[config.mk]
export PLATFORM = asap7
export DESIGN_NAME = wb_stage
export DESIGN_NICKNAME = d
export VERILOG_FILES = /design/src/rtl/wb_stage.sv
export SDC_FILE = /design/constraint.sdc
export NUM_CORES = 1
export LEC_CHECK = 0
export ABC_AREA = 1
export BUFFER_PORTS_ARGS = -buffer_cell BUFx4_ASAP7_75t_R
export CAP_MARGIN = 20
export CORE_MARGIN = 2.5
export CORE_UTILIZATION = 50
export CORNER = WC
export DETAILED_ROUTE_END_ITERATION = 10
export PLACE_DENSITY = 0.88
export SYNTH_ARGS = -nofsm -noshare
export SYNTH_HDL_FRONTEND = slang
export SYNTH_SLANG_ARGS = --single-unit
[constraint.sdc]
# times in ps, capacitances in fF
create_clock -name CLK -period 335 [get_ports CLK]
set_input_delay 33.5 -clock CLK [delete_from_list [all_inputs] [get_ports CLK]]
set_output_delay 33.5 -clock CLK [all_outputs]
set_load 3 [all_outputs]
[src/rtl/wb_stage.sv]
// MIPS write-back stage: MEM/WB latch, load alignment/extension, registered RF write port.
// Define WB_RETIRE_CNT_EN to build the retired-instruction counter; otherwise retired_count is 0.
`timescale 1ns/1ps
module wb_stage #(
  parameter int DATA_W = 32,
  parameter int REG_AW = 5,
  parameter int CNT_W  = 32
) (
  input  logic              CLK,
  input  logic              RST,
  input  logic              stall,
  input  logic              flush,
  input  logic              in_valid,
  input  logic              in_mem_to_reg,
  input  logic              in_reg_write,
  input  logic [DATA_W-1:0] in_read_data,
  input  logic [DATA_W-1:0] in_address,
  input  logic [REG_AW-1:0] in_dest,
  input  logic [1:0]        in_load_mode,
  output logic              rf_we,
  output logic [REG_AW-1:0] rf_waddr,
  output logic [DATA_W-1:0] rf_wdata,
  output logic [1:0]        rf_load_mode,
  output logic              fwd_valid,
  output logic [REG_AW-1:0] fwd_dest,
  output logic [DATA_W-1:0] fwd_data,
  output logic              misalign_err,
  output logic [CNT_W-1:0]  retired_count
);

  logic              s1Valid_q, s1Valid_d;
  logic              s1MemToReg_q, s1MemToReg_d;
  logic              s1RegWrite_q, s1RegWrite_d;
  logic [DATA_W-1:0] s1ReadData_q, s1ReadData_d;
  logic [DATA_W-1:0] s1Address_q, s1Address_d;
  logic [REG_AW-1:0] s1Dest_q, s1Dest_d;
  logic [1:0]        s1LoadMode_q, s1LoadMode_d;

  logic              rfWe_q, rfWe_d;
  logic [REG_AW-1:0] rfWaddr_q, rfWaddr_d;
  logic [DATA_W-1:0] rfWdata_q, rfWdata_d;
  logic [1:0]        rfLoadMode_q, rfLoadMode_d;
  logic              misalign_q, misalign_d;

  logic [15:0]       halfSel;
  logic [7:0]        byteSel;
  logic [DATA_W-1:0] wbValue;
  logic              s1Writes;
  logic              s1Misalign;
  logic              s2Capture;

  // flush overrides stall so a squashed instruction can never linger in the latch
  always_comb begin
    s1Valid_d    = s1Valid_q;
    s1MemToReg_d = s1MemToReg_q;
    s1RegWrite_d = s1RegWrite_q;
    s1ReadData_d = s1ReadData_q;
    s1Address_d  = s1Address_q;
    s1Dest_d     = s1Dest_q;
    s1LoadMode_d = s1LoadMode_q;
    if (!stall) begin
      s1Valid_d    = in_valid;
      s1MemToReg_d = in_mem_to_reg;
      s1RegWrite_d = in_reg_write;
      s1ReadData_d = in_read_data;
      s1Address_d  = in_address;
      s1Dest_d     = in_dest;
      s1LoadMode_d = in_load_mode;
    end
    if (flush) begin
      s1Valid_d = 1'b0;
    end
  end

  always_ff @(posedge CLK) begin
    if (RST) begin
      s1Valid_q    <= 1'b0;
      s1MemToReg_q <= 1'b0;
      s1RegWrite_q <= 1'b0;
      s1ReadData_q <= '0;
      s1Address_q  <= '0;
      s1Dest_q     <= '0;
      s1LoadMode_q <= 2'b00;
    end else begin
      s1Valid_q    <= s1Valid_d;
      s1MemToReg_q <= s1MemToReg_d;
      s1RegWrite_q <= s1RegWrite_d;
      s1ReadData_q <= s1ReadData_d;
      s1Address_q  <= s1Address_d;
      s1Dest_q     <= s1Dest_d;
      s1LoadMode_q <= s1LoadMode_d;
    end
  end

  // Little-endian lanes: address bits pick the lane, lane 0 is bits 7:0
  always_comb begin
    halfSel = s1Address_q[1] ? s1ReadData_q[31:16] : s1ReadData_q[15:0];
    case (s1Address_q[1:0])
      2'd0:    byteSel = s1ReadData_q[7:0];
      2'd1:    byteSel = s1ReadData_q[15:8];
      2'd2:    byteSel = s1ReadData_q[23:16];
      default: byteSel = s1ReadData_q[31:24];
    endcase
    wbValue = s1Address_q;
    if (s1MemToReg_q) begin
      case (s1LoadMode_q)
        2'b00:   wbValue = s1ReadData_q;
        2'b01:   wbValue = {{(DATA_W-16){halfSel[15]}}, halfSel};
        2'b10:   wbValue = {{(DATA_W-8){byteSel[7]}}, byteSel};
        default: wbValue = {{(DATA_W-8){1'b0}}, byteSel};
      endcase
    end
  end

  assign s1Writes   = s1Valid_q && s1RegWrite_q && (s1Dest_q != '0);
  assign s1Misalign = s1Valid_q && s1MemToReg_q &&
                      (((s1LoadMode_q == 2'b00) && (s1Address_q[1:0] != 2'b00)) ||
                       ((s1LoadMode_q == 2'b01) && s1Address_q[0]));
  assign s2Capture  = !stall;

  // A stall injects a bubble here, so the held latch entry writes exactly once after release
  always_comb begin
    rfWe_d       = 1'b0;
    rfWaddr_d    = rfWaddr_q;
    rfWdata_d    = rfWdata_q;
    rfLoadMode_d = rfLoadMode_q;
    misalign_d   = misalign_q;
    if (s2Capture) begin
      rfWe_d       = s1Writes;
      rfWaddr_d    = s1Dest_q;
      rfWdata_d    = wbValue;
      rfLoadMode_d = s1LoadMode_q;
      misalign_d   = misalign_q | s1Misalign;
    end
  end

  always_ff @(posedge CLK) begin
    if (RST) begin
      rfWe_q       <= 1'b0;
      rfWaddr_q    <= '0;
      rfWdata_q    <= '0;
      rfLoadMode_q <= 2'b00;
      misalign_q   <= 1'b0;
    end else begin
      rfWe_q       <= rfWe_d;
      rfWaddr_q    <= rfWaddr_d;
      rfWdata_q    <= rfWdata_d;
      rfLoadMode_q <= rfLoadMode_d;
      misalign_q   <= misalign_d;
    end
  end

  assign rf_we        = rfWe_q;
  assign rf_waddr     = rfWaddr_q;
  assign rf_wdata     = rfWdata_q;
  assign rf_load_mode = rfLoadMode_q;
  assign misalign_err = misalign_q;

  // The latch holds the younger instruction, so it takes priority over the write port
  always_comb begin
    fwd_valid = 1'b0;
    fwd_dest  = '0;
    fwd_data  = '0;
    if (s1Writes) begin
      fwd_valid = 1'b1;
      fwd_dest  = s1Dest_q;
      fwd_data  = wbValue;
    end else if (rfWe_q) begin
      fwd_valid = 1'b1;
      fwd_dest  = rfWaddr_q;
      fwd_data  = rfWdata_q;
    end
  end

`ifdef WB_RETIRE_CNT_EN
  logic [CNT_W-1:0] retCnt_q, retCnt_d;

  always_comb begin
    retCnt_d = retCnt_q;
    if (s2Capture && s1Valid_q) begin
      retCnt_d = retCnt_q + CNT_W'(1);
    end
  end

  always_ff @(posedge CLK) begin
    if (RST) begin
      retCnt_q <= '0;
    end else begin
      retCnt_q <= retCnt_d;
    end
  end

  assign retired_count = retCnt_q;
`else
  assign retired_count = '0;
`endif

endmodule

### After elaboration in Yosys (flattened, before gate mapping)

Cells that the tools add are included.

* output and inout bits: 111
* logic and storage cells: 40
* register bits after elaboration: 115
* bits of input ports: 78

* equality and inequality tests: 4
* muxes and demuxes: 10
* reduce and logical (&&, ||, !) cells: 13
* bitwise operators: 1

Operators with widths (count)
* $mux W32: 3
* $pmux W32 S3: 1
* $pmux W8 S3: 1
* $mux W16: 1
* $mux W5: 2
* $logic_and A1 B1 Y1: 6
* $reduce_bool A5 Y1: 1
* $eq A2 B1 Y1 const B: 2
* $eq A2 B2 Y1 const B: 2
* $logic_not A2 Y1: 2
* $reduce_or A2 Y1: 2
* $mux W1: 2
* $reduce_bool A2 Y1: 1
* $logic_or A1 B1 Y1: 1
* $or A1 B1 Y1: 1

### Logic depth before layout (Yosys ltp)

Gate-level depths: netlist of run 1.

* depth in word-level cells: 5
* gate-level depth with buffers: 8
* depth with buffers taken out: 7

### Worst setup path before layout of run 1

OpenSTA, ideal clock, no wires.

* kind: register to output
* from: register s1Address_q[1]
* to: output fwd_data[22]
* data required time: 301.5 ps
* buffers on the path: 1
* arrival: 366.7 ps
* setup slack: -65.2 ps
* cell stages (with the launch flop): 8
* path through: DFFHQNx1 > AND2x2 > OAI21x1 > NAND2x1 > OAI21x1 > BUFx6f > OAI21x1 > OAI21x1

* cells in the longest elaborated chain, start to end: 5
* elaborated cells on any way between the ends: 8
* those cells by class: 2 x eq/ne; 5 x mux; 1 x reduce/logical

Ends and longest elaborated chain
* start, declared: line 35 `logic [DATA_W-1:0] s1Address_q, s1Address_d;`
* start signal, assigned: line 89 `s1Address_q <= s1Address_d;`
* $eq A2 B2 Y1, or another cell as far along: line 98 `case (s1Address_q[1:0])`
* $pmux W8 S3: line 98
* $pmux W32 S3 *: line 106 `case (s1LoadMode_q)`
* $mux W32 *: line 105 `if (s1MemToReg_q) begin`
* $mux W32 *: line 164 `if (s1Writes) begin`
* end, declared: line 26 `output logic [DATA_W-1:0] fwd_data,`

Mark *: on every way between the ends. The rest lies on a longest branch, timed or not.

### Worst setup path in the final report of run 1

* from: register s1Address_q[1]
* to: output fwd_data[26]

Same word-level chain as after synthesis.

==> results of run 1 <==
metal layers:
layer | track usage | vias up | part of all wire
M1 | - | 3332 | -
M2 | 0.193 | 4574 | 0.35
M3 | 0.174 | 623 | 0.47
M4 | 0.0425 | 146 | 0.13
M5 | 0.0339 | 0 | 0.054
M6 | 0 | 0 | 0
M7 | 0 | - | 0
synthesized netlist by cell type:
cell        n  area [um2]
BUFx2     121        8.82
DFFHQNx1  115        33.5
INVx1     107        4.68
OA21x2    102        10.4
NAND2x1    97        8.49
OAI21x1    81        9.45
OA211x2    50        5.83
AOI21x1    47        5.48
OR3x1      34        2.97
NOR2x1     22        1.92
AO21x1     21        1.84
AND2x2      8       0.700
BUFx6f      7        1.02
OAI22x1     5       0.729
AND3x1      3       0.262
BUFx12f     3       0.787
BUFx4f      3       0.350
BUFx8       3       0.525
BUFx3       2       0.175
BUFx5       2       0.233
NAND3x1     2       0.321
AND2x4      1       0.146
INVx2       1      0.0583
INVx4       1      0.0875
NOR2x2      1       0.146
OR2x2       1      0.0875
OR4x1       1       0.102
TIELOx1     1      0.0437
sequential cells by signal (all words and copies together) (netlist names):
name / count
rf_wdata: 32
rf_load_mode: 2
s1MemToReg_q: 1
rf_waddr: 5
s1Address_q: 32
s1LoadMode_q: 2
s1RegWrite_q: 1
s1ReadData_q: 32
rf_we: 1
s1Dest_q: 5
misalign_err: 1
s1Valid_q: 1
worst paths after layout:
check | startpoint | to | slack (ps) | cells past startpoint
max | s1Address_q[1]$_SDFFE_PP0N_ | fwd_data[26] | -206 | 8
min | flush | s1Valid_q$_SDFFE_PP0N_ | 7 | 4
min reg2reg | s1ReadData_q[2]$_SDFFE_PP0N_ | s1ReadData_q[2]$_SDFFE_PP0N_ | 102 | 2
max reg2reg | s1Address_q[1]$_SDFFE_PP0N_ | rf_wdata[26]$_SDFFE_PP0N_ | -115 | 10
critical path, cell delays in order, from the launching register on:
cell      delay, ps
DFFHQNx1        106
AND2x2           51
OAI21x1          30
NAND2x2          21
OAI21x1          41
BUFx6f           48
OAI21x1          25
OAI21x1          28
BUFx6f           32
cell type report:
type                    instances  area (um2)
clock buffers                  28        4.78
clock inverters                 2       0.146
flip-flops and latches        115        33.6
fillers                       782        54.0
inverters                     109        5.19
multi-input cells             476        49.6
well taps                     102        2.97
repair inverters                1      0.0875
repair buffers                429        41.6
tie cells                      32        1.40
where the power goes:
group | total, mW | switching, mW | internal, mW
sequential | 0.362 | 0.0167 | 0.345
clock | 0.353 | 0.128 | 0.225
combinational | 0.271 | 0.126 | 0.143
per-stage QoR:
| stage | TNS (ps) | instance area [um2] |
|---|---|---|
| 4_1_cts | -8667 | 136 |
| 2_1_floorplan | -1559 | 101 |
| 3_5_place_dp | -3773 | 117 |
| 6_report | -9599 | 139 |
| 5_1_grt | -10365 | 139 |
| 3_3_place_gp | -3288 | 117 |
cells by family (layout without fill, tap and decap cells):
logic type / count (synthesis) / in the layout / synth area share
other: 1 / 32 / 0.000441
AND/OR/NAND/NOR: 170 / 170 / 0.153
AO/OA/AOI/OAI: 306 / 306 / 0.340
flip-flops: 115 / 115 / 0.338
buffers and inverters: 250 / 569 / 0.169
repair_timing:
item	CTS	global route
pin swaps	46	60
cloned	5	0
setup buffers	14	31
hold buffers	131	1
endpoints found under the hold margin	79	1
setup endpoints to repair	70	71
resized for setup	127	49
==> impl_metrics.json, run 1 <==
{
  "outcome": "complete, but fails checks",
  "violations": "setup timing",
  "wire_per_inst_um": 2.18,
  "grt_pass1_vias": 7849,
  "cts_buffers": 17,
  "clock-skew-final_ps": 7.16,
  "ys_seq_elements": 115,
  "cp-end-kind": "output pin",
  "ant_nets": 0,
  "rsz0062_at_grt": "true",
  "hp-class": "in2reg",
  "finish.utilization": 0.721,
  "syn_inst": 842,
  "worstPathRequired_ps": 302,
  "core_um2": 193,
  "p_per_area_nw_per_um2": 7070,
  "nets": 1259,
  "final_common_cell": "BUFx2",
  "die_y_um": 19.1,
  "clock.fmax_ghz": 1.85,
  "power.total_mw": 0.986,
  "clockBufferDepth": 2,
  "wirelength_um": 2820,
  "clock-sinks": 115,
  "path_max_fanout": 8,
  "leakagePower_nw": 2030,
  "initial_utilization": 0.513,
  "synth.distinct_cells": 28,
  "cts_tree": "built",
  "yosysSeqAreaShare": 0.338,
  "ioPinCount": 189,
  "die_x_um": 19.1,
  "period_share": 1.62,
  "cp-start-kind": "flop",
  "finalSetupViolations": 70,
  "tightestPinTransition_ps": 132,
  "fin_cells": 1294,
  "dp_hpwl_um": 2080,
  "critPathKind": "reg2out",
  "num_rows": 51,
  "initialDrtViolationCount": 229,
  "slew_headroom": 0.589,
  "root_buffer": "BUFx4",
  "drt-vias-per-instance": 6.70,
  "post-place-ws_ps": -93.3,
  "crit_arrival_ps": 508,
  "grt-ovfl-total": 0,
  "first_pass_iters": 4,
  "yosys_warnings": 1,
  "min_period_ps": 541,
  "clk_pin_slew_ps": 20,
  "dr_wl_m3_um": 1320,
  "clk_latency_ps": 123,
  "port_buffers": 156,
  "grt_first_pass_wirelength_um": 4210,
  "ir_drop_uv": 3340,
  "grt_max_degree": 54,
  "n_antenna_cell": 0,
  "drc": 0,
  "drive_above_1_share": 0.544,
  "final_cell_mix": "180 x BUFx2, 118 x BUFx4, 112 x DFFHQNx1",
  "holdWs_ps": 7.02,
  "route.m4.wl_um": 361,
  "place.gp.congestion": 0.602,
  "grt_usage": 0.0909,
  "syn_area_um2": 99.2,
  "hold_viol_final": 0,
  "cts-htree-levels": 4,
  "dp_cells": 1085,
  "area_growth_pct": 40.4,
  "wl_m2_um": 986,
  "final_max_slew_viol_count": 0,
  "maxCapViolCount": 0,
  "layout_setup_ws_ps": -206,
  "syn_area_per_cell_um2": 0.118,
  "die_area_um2": 364,
  "vias": 8675
}
No activity file was read; power rests on OpenSTA's default activity.
==> run 2, diff against run 1 <==
--- a/config.mk
+++ b/config.mk
@@ -12,6 +12,7 @@
 export CORE_UTILIZATION = 50
 export CORNER = WC
 export DETAILED_ROUTE_END_ITERATION = 10
+export GPL_TIMING_DRIVEN = 0
 export PLACE_DENSITY = 0.88
 export SYNTH_ARGS = -nofsm -noshare
 export SYNTH_HDL_FRONTEND = slang
==> run 2 against run 1 <==
Against the previous run: the run still ends with setup timing unresolved; routed wire length increased by 6.7%; critical path depth increased by 1; cell area increased by 2.8%; utilization increased by 2.1 points; combinational power increased by 1%; non-clock buffer count increased by 28; maximum frequency about the same; global-route usage increased by 0.54 points; worst hold slack about the same; via count increased by 3.3%; die area unchanged; critical path type unchanged; critical endpoint is now fwd_data[30]; largest power group is now clock.
==> impl_metrics.json, run 2 (synthesis gave the netlist of run 1 again) <==
{
  "grt_usage": 0.0963,
  "die_area_um2": 364,
  "maxCapViolCount": 0,
  "wire_per_inst_um": 2.27,
  "cp-end-kind": "output pin",
  "reg2reg_slack_ps": -94,
  "drc": 0,
  "ioPinCount": 189,
  "cp_common_cell": "OAI21x1",
  "area_growth_pct": 44.4,
  "first_pass_iters": 4,
  "cp_cell_sequence": "BUFx6f, AND2x4, OAI21x1, NAND2x2, OAI21x1, BUFx6f, OAI21x1, OAI21x1, BUFx6f",
  "crit_arrival_ps": 508,
  "clk_latency_ps": 124,
  "final_cell_mix": "219 x BUFx2, 119 x BUFx4, 113 x DFFHQNx1",
  "dp_hpwl_um": 2220,
  "core_um2": 193,
  "hp-class": "in2reg",
  "clock.fmax_ghz": 1.85,
  "critPathKind": "reg2out",
  "power_frac_clock": 0.414,
  "initial_utilization": 0.513,
  "die_x_um": 19.1,
  "worstReg2RegStart": "s1Address_q[1]$_SDFFE_PP0N_",
  "holdPathEnd": "s1Dest_q[2]$_SDFFE_PP0N_",
  "die_y_um": 19.1,
  "cp-start-kind": "flop",
  "grt_max_degree": 17,
  "slowest_stage": "DFFHQNx1",
  "ant_nets": 0,
  "port_buffers": 156,
  "finish.utilization": 0.741,
  "initialDrtViolationCount": 135,
  "period_share": 1.62,
  "fin_setup_tns_ps": -9064,
  "drive_above_1_share": 0.555,
  "clk_pin_slew_ps": 22,
  "max_stage_delay_ps": 80,
  "violations": "setup timing",
  "swShare": 0.266,
  "n_antenna_cell": 0,
  "outcome": "complete, but fails checks",
  "r2r-end": "rf_wdata[20]$_SDFFE_PP0N_",
  "cts-htree-levels": 4,
  "leakagePower_nw": 2170,
  "holdWs_ps": 7.05,
  "layout_setup_ws_ps": -207,
  "clock-skew-final_ps": 8.41,
  "vias": 8961,
  "min_path_cells": 4,
  "clockBufferDepth": 2,
  "num_rows": 51,
  "grt-ovfl-total": 0,
  "final_max_slew_viol_count": 0,
  "hold_start": "in_dest[2]",
  "wirelength_um": 3010,
  "nets": 1286,
  "final_common_cell": "BUFx2",
  "p_int_mw": 0.797,
  "drt-vias-per-instance": 6.77,
  "p_per_area_nw_per_um2": 7600,
  "grt_first_pass_wirelength_um": 4430,
  "root_buffer": "BUFx4",
  "clock-sinks": 115,
  "comb_power_share": 0.253,
  "sequentialPowerShare": 0.333,
  "worstPathRequired_ps": 302,
  "cts_buffers": 17,
  "place.gp.congestion": 0.621,
  "finalSetupViolations": 71,
  "tightestPinTransition_ps": 140,
  "rr_worst_depth": 10,
  "ir_drop_uv": 4040,
  "dp_cells": 1131,
  "path_max_fanout": 6,
  "grt_pass1_vias": 8152,
  "rsz0062_at_grt": "true",
  "min_period_ps": 542,
  "slew_headroom": 0.563,
  "cts_tree": "built",
  "fin_cells": 1323,
  "hold_viol_final": 0,
  "power_switching_mw": 0.290
}
## run 2: cell types whose count changed in the layout (fill, tap and decap cells not counted), moves of 3 or more
cell	previous run	this run
BUFx3	57	43
BUFx2	180	219
BUFx24	0	4
BUFx6f	72	63
INVx5	0	3
BUFx12f	3	8
BUFx8	0	3
## run 2: timing repair
item	in CTS	in global routing
setup buffers	51	25
endpoints found under the setup margin	72	72
cloned	4	0
hold endpoints to repair	75	1
pin swaps	54	39
gates resized for setup	133	36
hold buffers	79	1
## run 2: layout make-up
cell class	instances	area, um2
fill	795	50.1
tap	102	2.97
timing repair buffer	316	31.5
multi-input combinational	476	49.8
buffer	141	12.5
sequential	115	33.6
tie	32	1.40
clock inverter	5	0.452
inverter	109	5.10
clock buffer	27	6.08
## run 2: critical path: cells and delay by family (launching register included)
kind | cells | cell delay [ps]
and+or+nand+nor | 2 | 53
buffers and inverters | 3 | 120
AOI/OAI and AO/OA | 4 | 127
DFF | 1 | 80
## run 2: how the worst max path moves through the flow
stage                         to                    startpoint  depth (start not counted)
floorplan           fwd_data[22]   s1Address_q[1]$_SDFFE_PP0N_                          7
global placement    fwd_data[21]  s1LoadMode_q[0]$_SDFFE_PP0N_                          8
global route        fwd_data[31]   s1Address_q[1]$_SDFFE_PP0N_                          9
detailed placement  fwd_data[26]  s1LoadMode_q[0]$_SDFFE_PP0N_                          8
finish              fwd_data[30]   s1Address_q[1]$_SDFFE_PP0N_                          9
CTS                 fwd_data[24]   s1Address_q[1]$_SDFFE_PP0N_                          9
## run 2: power by group through the flow
stage | sequential (mW) | clock (mW) | combinational (mW)
finish | 0.362 | 0.451 | 0.275
global route | 0.363 | 0.462 | 0.286
CTS | 0.362 | 0.450 | 0.257
detailed placement | 0.372 | 0 | 0.217
global placement | 0.372 | 0 | 0.214
floorplan | 0.369 | 0 | 0.162
## run 2: layer usage
layer	global-route usage	vias up	routed length, um
M7	0	-	0
M6	0	0	0
M5	0.0309	0	140
M4	0.0457	118	432
M3	0.192	728	1450
M2	0.200	4727	982
M1	-	3388	-
## run 2: metrics by stage
step	setup slack (ps)	power, mW	instance area, um2
4_1_cts	-207	1.07	140
5_1_grt	-223	1.11	143
3_3_place_gp	-142	0.586	120
2_1_floorplan	-65.2	0.531	101
3_5_place_dp	-144	0.589	120
6_report	-207	1.09	143
==> run 3, diff against run 2 <==
--- a/config.mk
+++ b/config.mk
@@ -8,6 +8,7 @@
 export ABC_AREA = 1
 export BUFFER_PORTS_ARGS = -buffer_cell BUFx4_ASAP7_75t_R
 export CAP_MARGIN = 20
+export CORE_ASPECT_RATIO = 1.2
 export CORE_MARGIN = 2.5
 export CORE_UTILIZATION = 50
 export CORNER = WC
==> run 3 against run 2 <==
Against the previous run: the flow still finishes with violations (setup timing); global-route usage barely moved; maximum frequency shrank 0.26%; cell count is 0.76% lower; worst hold slack improved by 0.32 ps; combinational power fell by 6%; non-clock buffer count decreased by 19; total power fell by 6.8%; cell area is 2.8% lower; utilization is 2.1 points lower; sequential power about the same; register-to-register slack got worse by 6 ps; clock skew shrank 0.57 ps.
==> impl_metrics.json, run 3 (synthesis gave the netlist of run 1 again) <==
{
  "outcome": "complete, but fails checks",
  "violations": "setup timing",
  "worstPathRequired_ps": 302,
  "area_growth_pct": 40.4,
  "final_common_cell": "BUFx2",
  "die_y_um": 20.4,
  "clock.fmax_ghz": 1.84,
  "clock-skew-final_ps": 7.84,
  "first_pass_iters": 4,
  "fin_cells": 1313,
  "min_period_ps": 543,
  "ioPinCount": 189,
  "p_per_area_nw_per_um2": 7280,
  "wirelength_um": 3010,
  "clockBufferDepth": 2,
  "tightestPinTransition_ps": 125,
  "clock-sinks": 115,
  "n_antenna_cell": 0,
  "cp-end-kind": "output pin",
  "grt_first_pass_wirelength_um": 4390,
  "layout_setup_ws_ps": -208,
  "critPathKind": "reg2out",
  "finalSetupViolations": 71,
  "die_area_um2": 365,
  "dp_cells": 1141,
  "initial_utilization": 0.513,
  "nets": 1267,
  "cts-htree-levels": 4,
  "clk_pin_slew_ps": 21,
  "grt-ovfl-total": 0,
  "maxCapViolCount": 0,
  "cts_buffers": 17,
  "ir_drop_uv": 3550,
  "grt_max_degree": 17,
  "cts_tree": "built",
  "period_share": 1.62,
  "dr_wl_m3_um": 1520,
  "rsz0062_at_grt": "true",
  "path_max_fanout": 7,
  "slew_headroom": 0.608,
  "dp_hpwl_um": 2290,
  "finish.utilization": 0.720,
  "core_um2": 194,
  "ant_nets": 0,
  "hp-class": "in2reg",
  "crit_arrival_ps": 510,
  "initialDrtViolationCount": 208,
  "hold_viol_final": 0,
  "num_rows": 56,
  "wl_m2_um": 945,
  "clk_latency_ps": 124,
  "leakagePower_nw": 2060,
  "grt_pass1_vias": 8013,
  "root_buffer": "BUFx4",
  "drt-vias-per-instance": 6.66,
  "die_x_um": 17.9,
  "cp-start-kind": "flop",
  "grt_usage": 0.0965,
  "final_max_slew_viol_count": 0,
  "port_buffers": 156,
  "route.m4.wl_um": 313,
  "drive_above_1_share": 0.543,
  "wire_per_inst_um": 2.29,
  "place.gp.congestion": 0.621,
  "drc": 0,
  "vias": 8739,
  "final_cell_mix": "225 x BUFx2, 120 x BUFx4, 114 x DFFHQNx1"
}
[run 3: cell count changes in the layout (fill, tap and decap cells not counted), moves of 3 or more]
cell     change
BUFx12f      -4
INVx3        +3
BUFx2        +6
BUFx6f       -8
AND2x4       -4
AND2x2       +4
BUFx3       -14
[run 3: final timing paths]
path,from,end,slack [ps],cells after the start
worst max register to register,s1Address_q[1]$_SDFFE_PP0N_,rf_wdata[15]$_SDFFE_PP0N_,-99,9
worst max-delay path,s1Address_q[1]$_SDFFE_PP0N_,fwd_data[15],-208,8
worst min register to register,s1Address_q[30]$_SDFFE_PP0N_,rf_wdata[30]$_SDFFE_PP0N_,100,3
worst min-delay path,in_address[1],s1Address_q[1]$_SDFFE_PP0N_,7,4
[run 3: repair_timing]
action	in CTS	in global routing
pin swaps	34	29
endpoints found under the setup margin	71	71
resized for setup	105	19
endpoints found under the hold margin	75	8
hold buffers	77	8
cloned	2	0
setup buffers	33	21
[run 3: layout make-up]
class,instances,area (um2)
multi-input cells,476,49.4
plain buffers,141,12.2
clock buffers,26,5.23
repair buffers,297,28.9
tie cells,32,1.40
well taps,112,3.27
inverters,109,5.03
fillers,878,54.2
flip-flops and latches,115,33.5
clock inverters,5,0.365
[run 3: power breakdown]
part | internal, mW | switching [mW]
sequential | 0.345 | 0.0174
clock | 0.258 | 0.134
combinational | 0.133 | 0.125
total | 0.736 | 0.276
[run 3: through the flow]
step / area [um2] / setup WS (ps) / total power [mW] / hold WS (ps) / TNS (ps)
after floorplan: 101 / -65.2 / 0.531 / 24.8 / -1559
after global placement: 120 / -139 / 0.587 / 62.3 / -4788
after detailed placement: 120 / -141 / 0.590 / 62.3 / -4889
after CTS: 137 / -211 / 1.00 / 2.17 / -8484
after global routing: 139 / -228 / 1.04 / 1.76 / -10293
final: 139 / -208 / 1.01 / 7.37 / -9258
[run 3: metal layers]
metal,GRT usage,part of all wire,up-vias
M1,-,-,3349
M2,0.183,0.31,4609
M3,0.206,0.50,630
M4,0.0356,0.10,151
M5,0.0447,0.077,0
M6,0,0,0
M7,0,0,-
[run 3: critical path, stage by stage, from the launching register on]
cell and delay, ps:
DFFHQNx1 107, AND2x2 54, OAI21x1 26, NAND2x2 19
OAI21x1 46, BUFx6f 50, OAI21x1 23, OAI21x1 26
BUFx6f 31
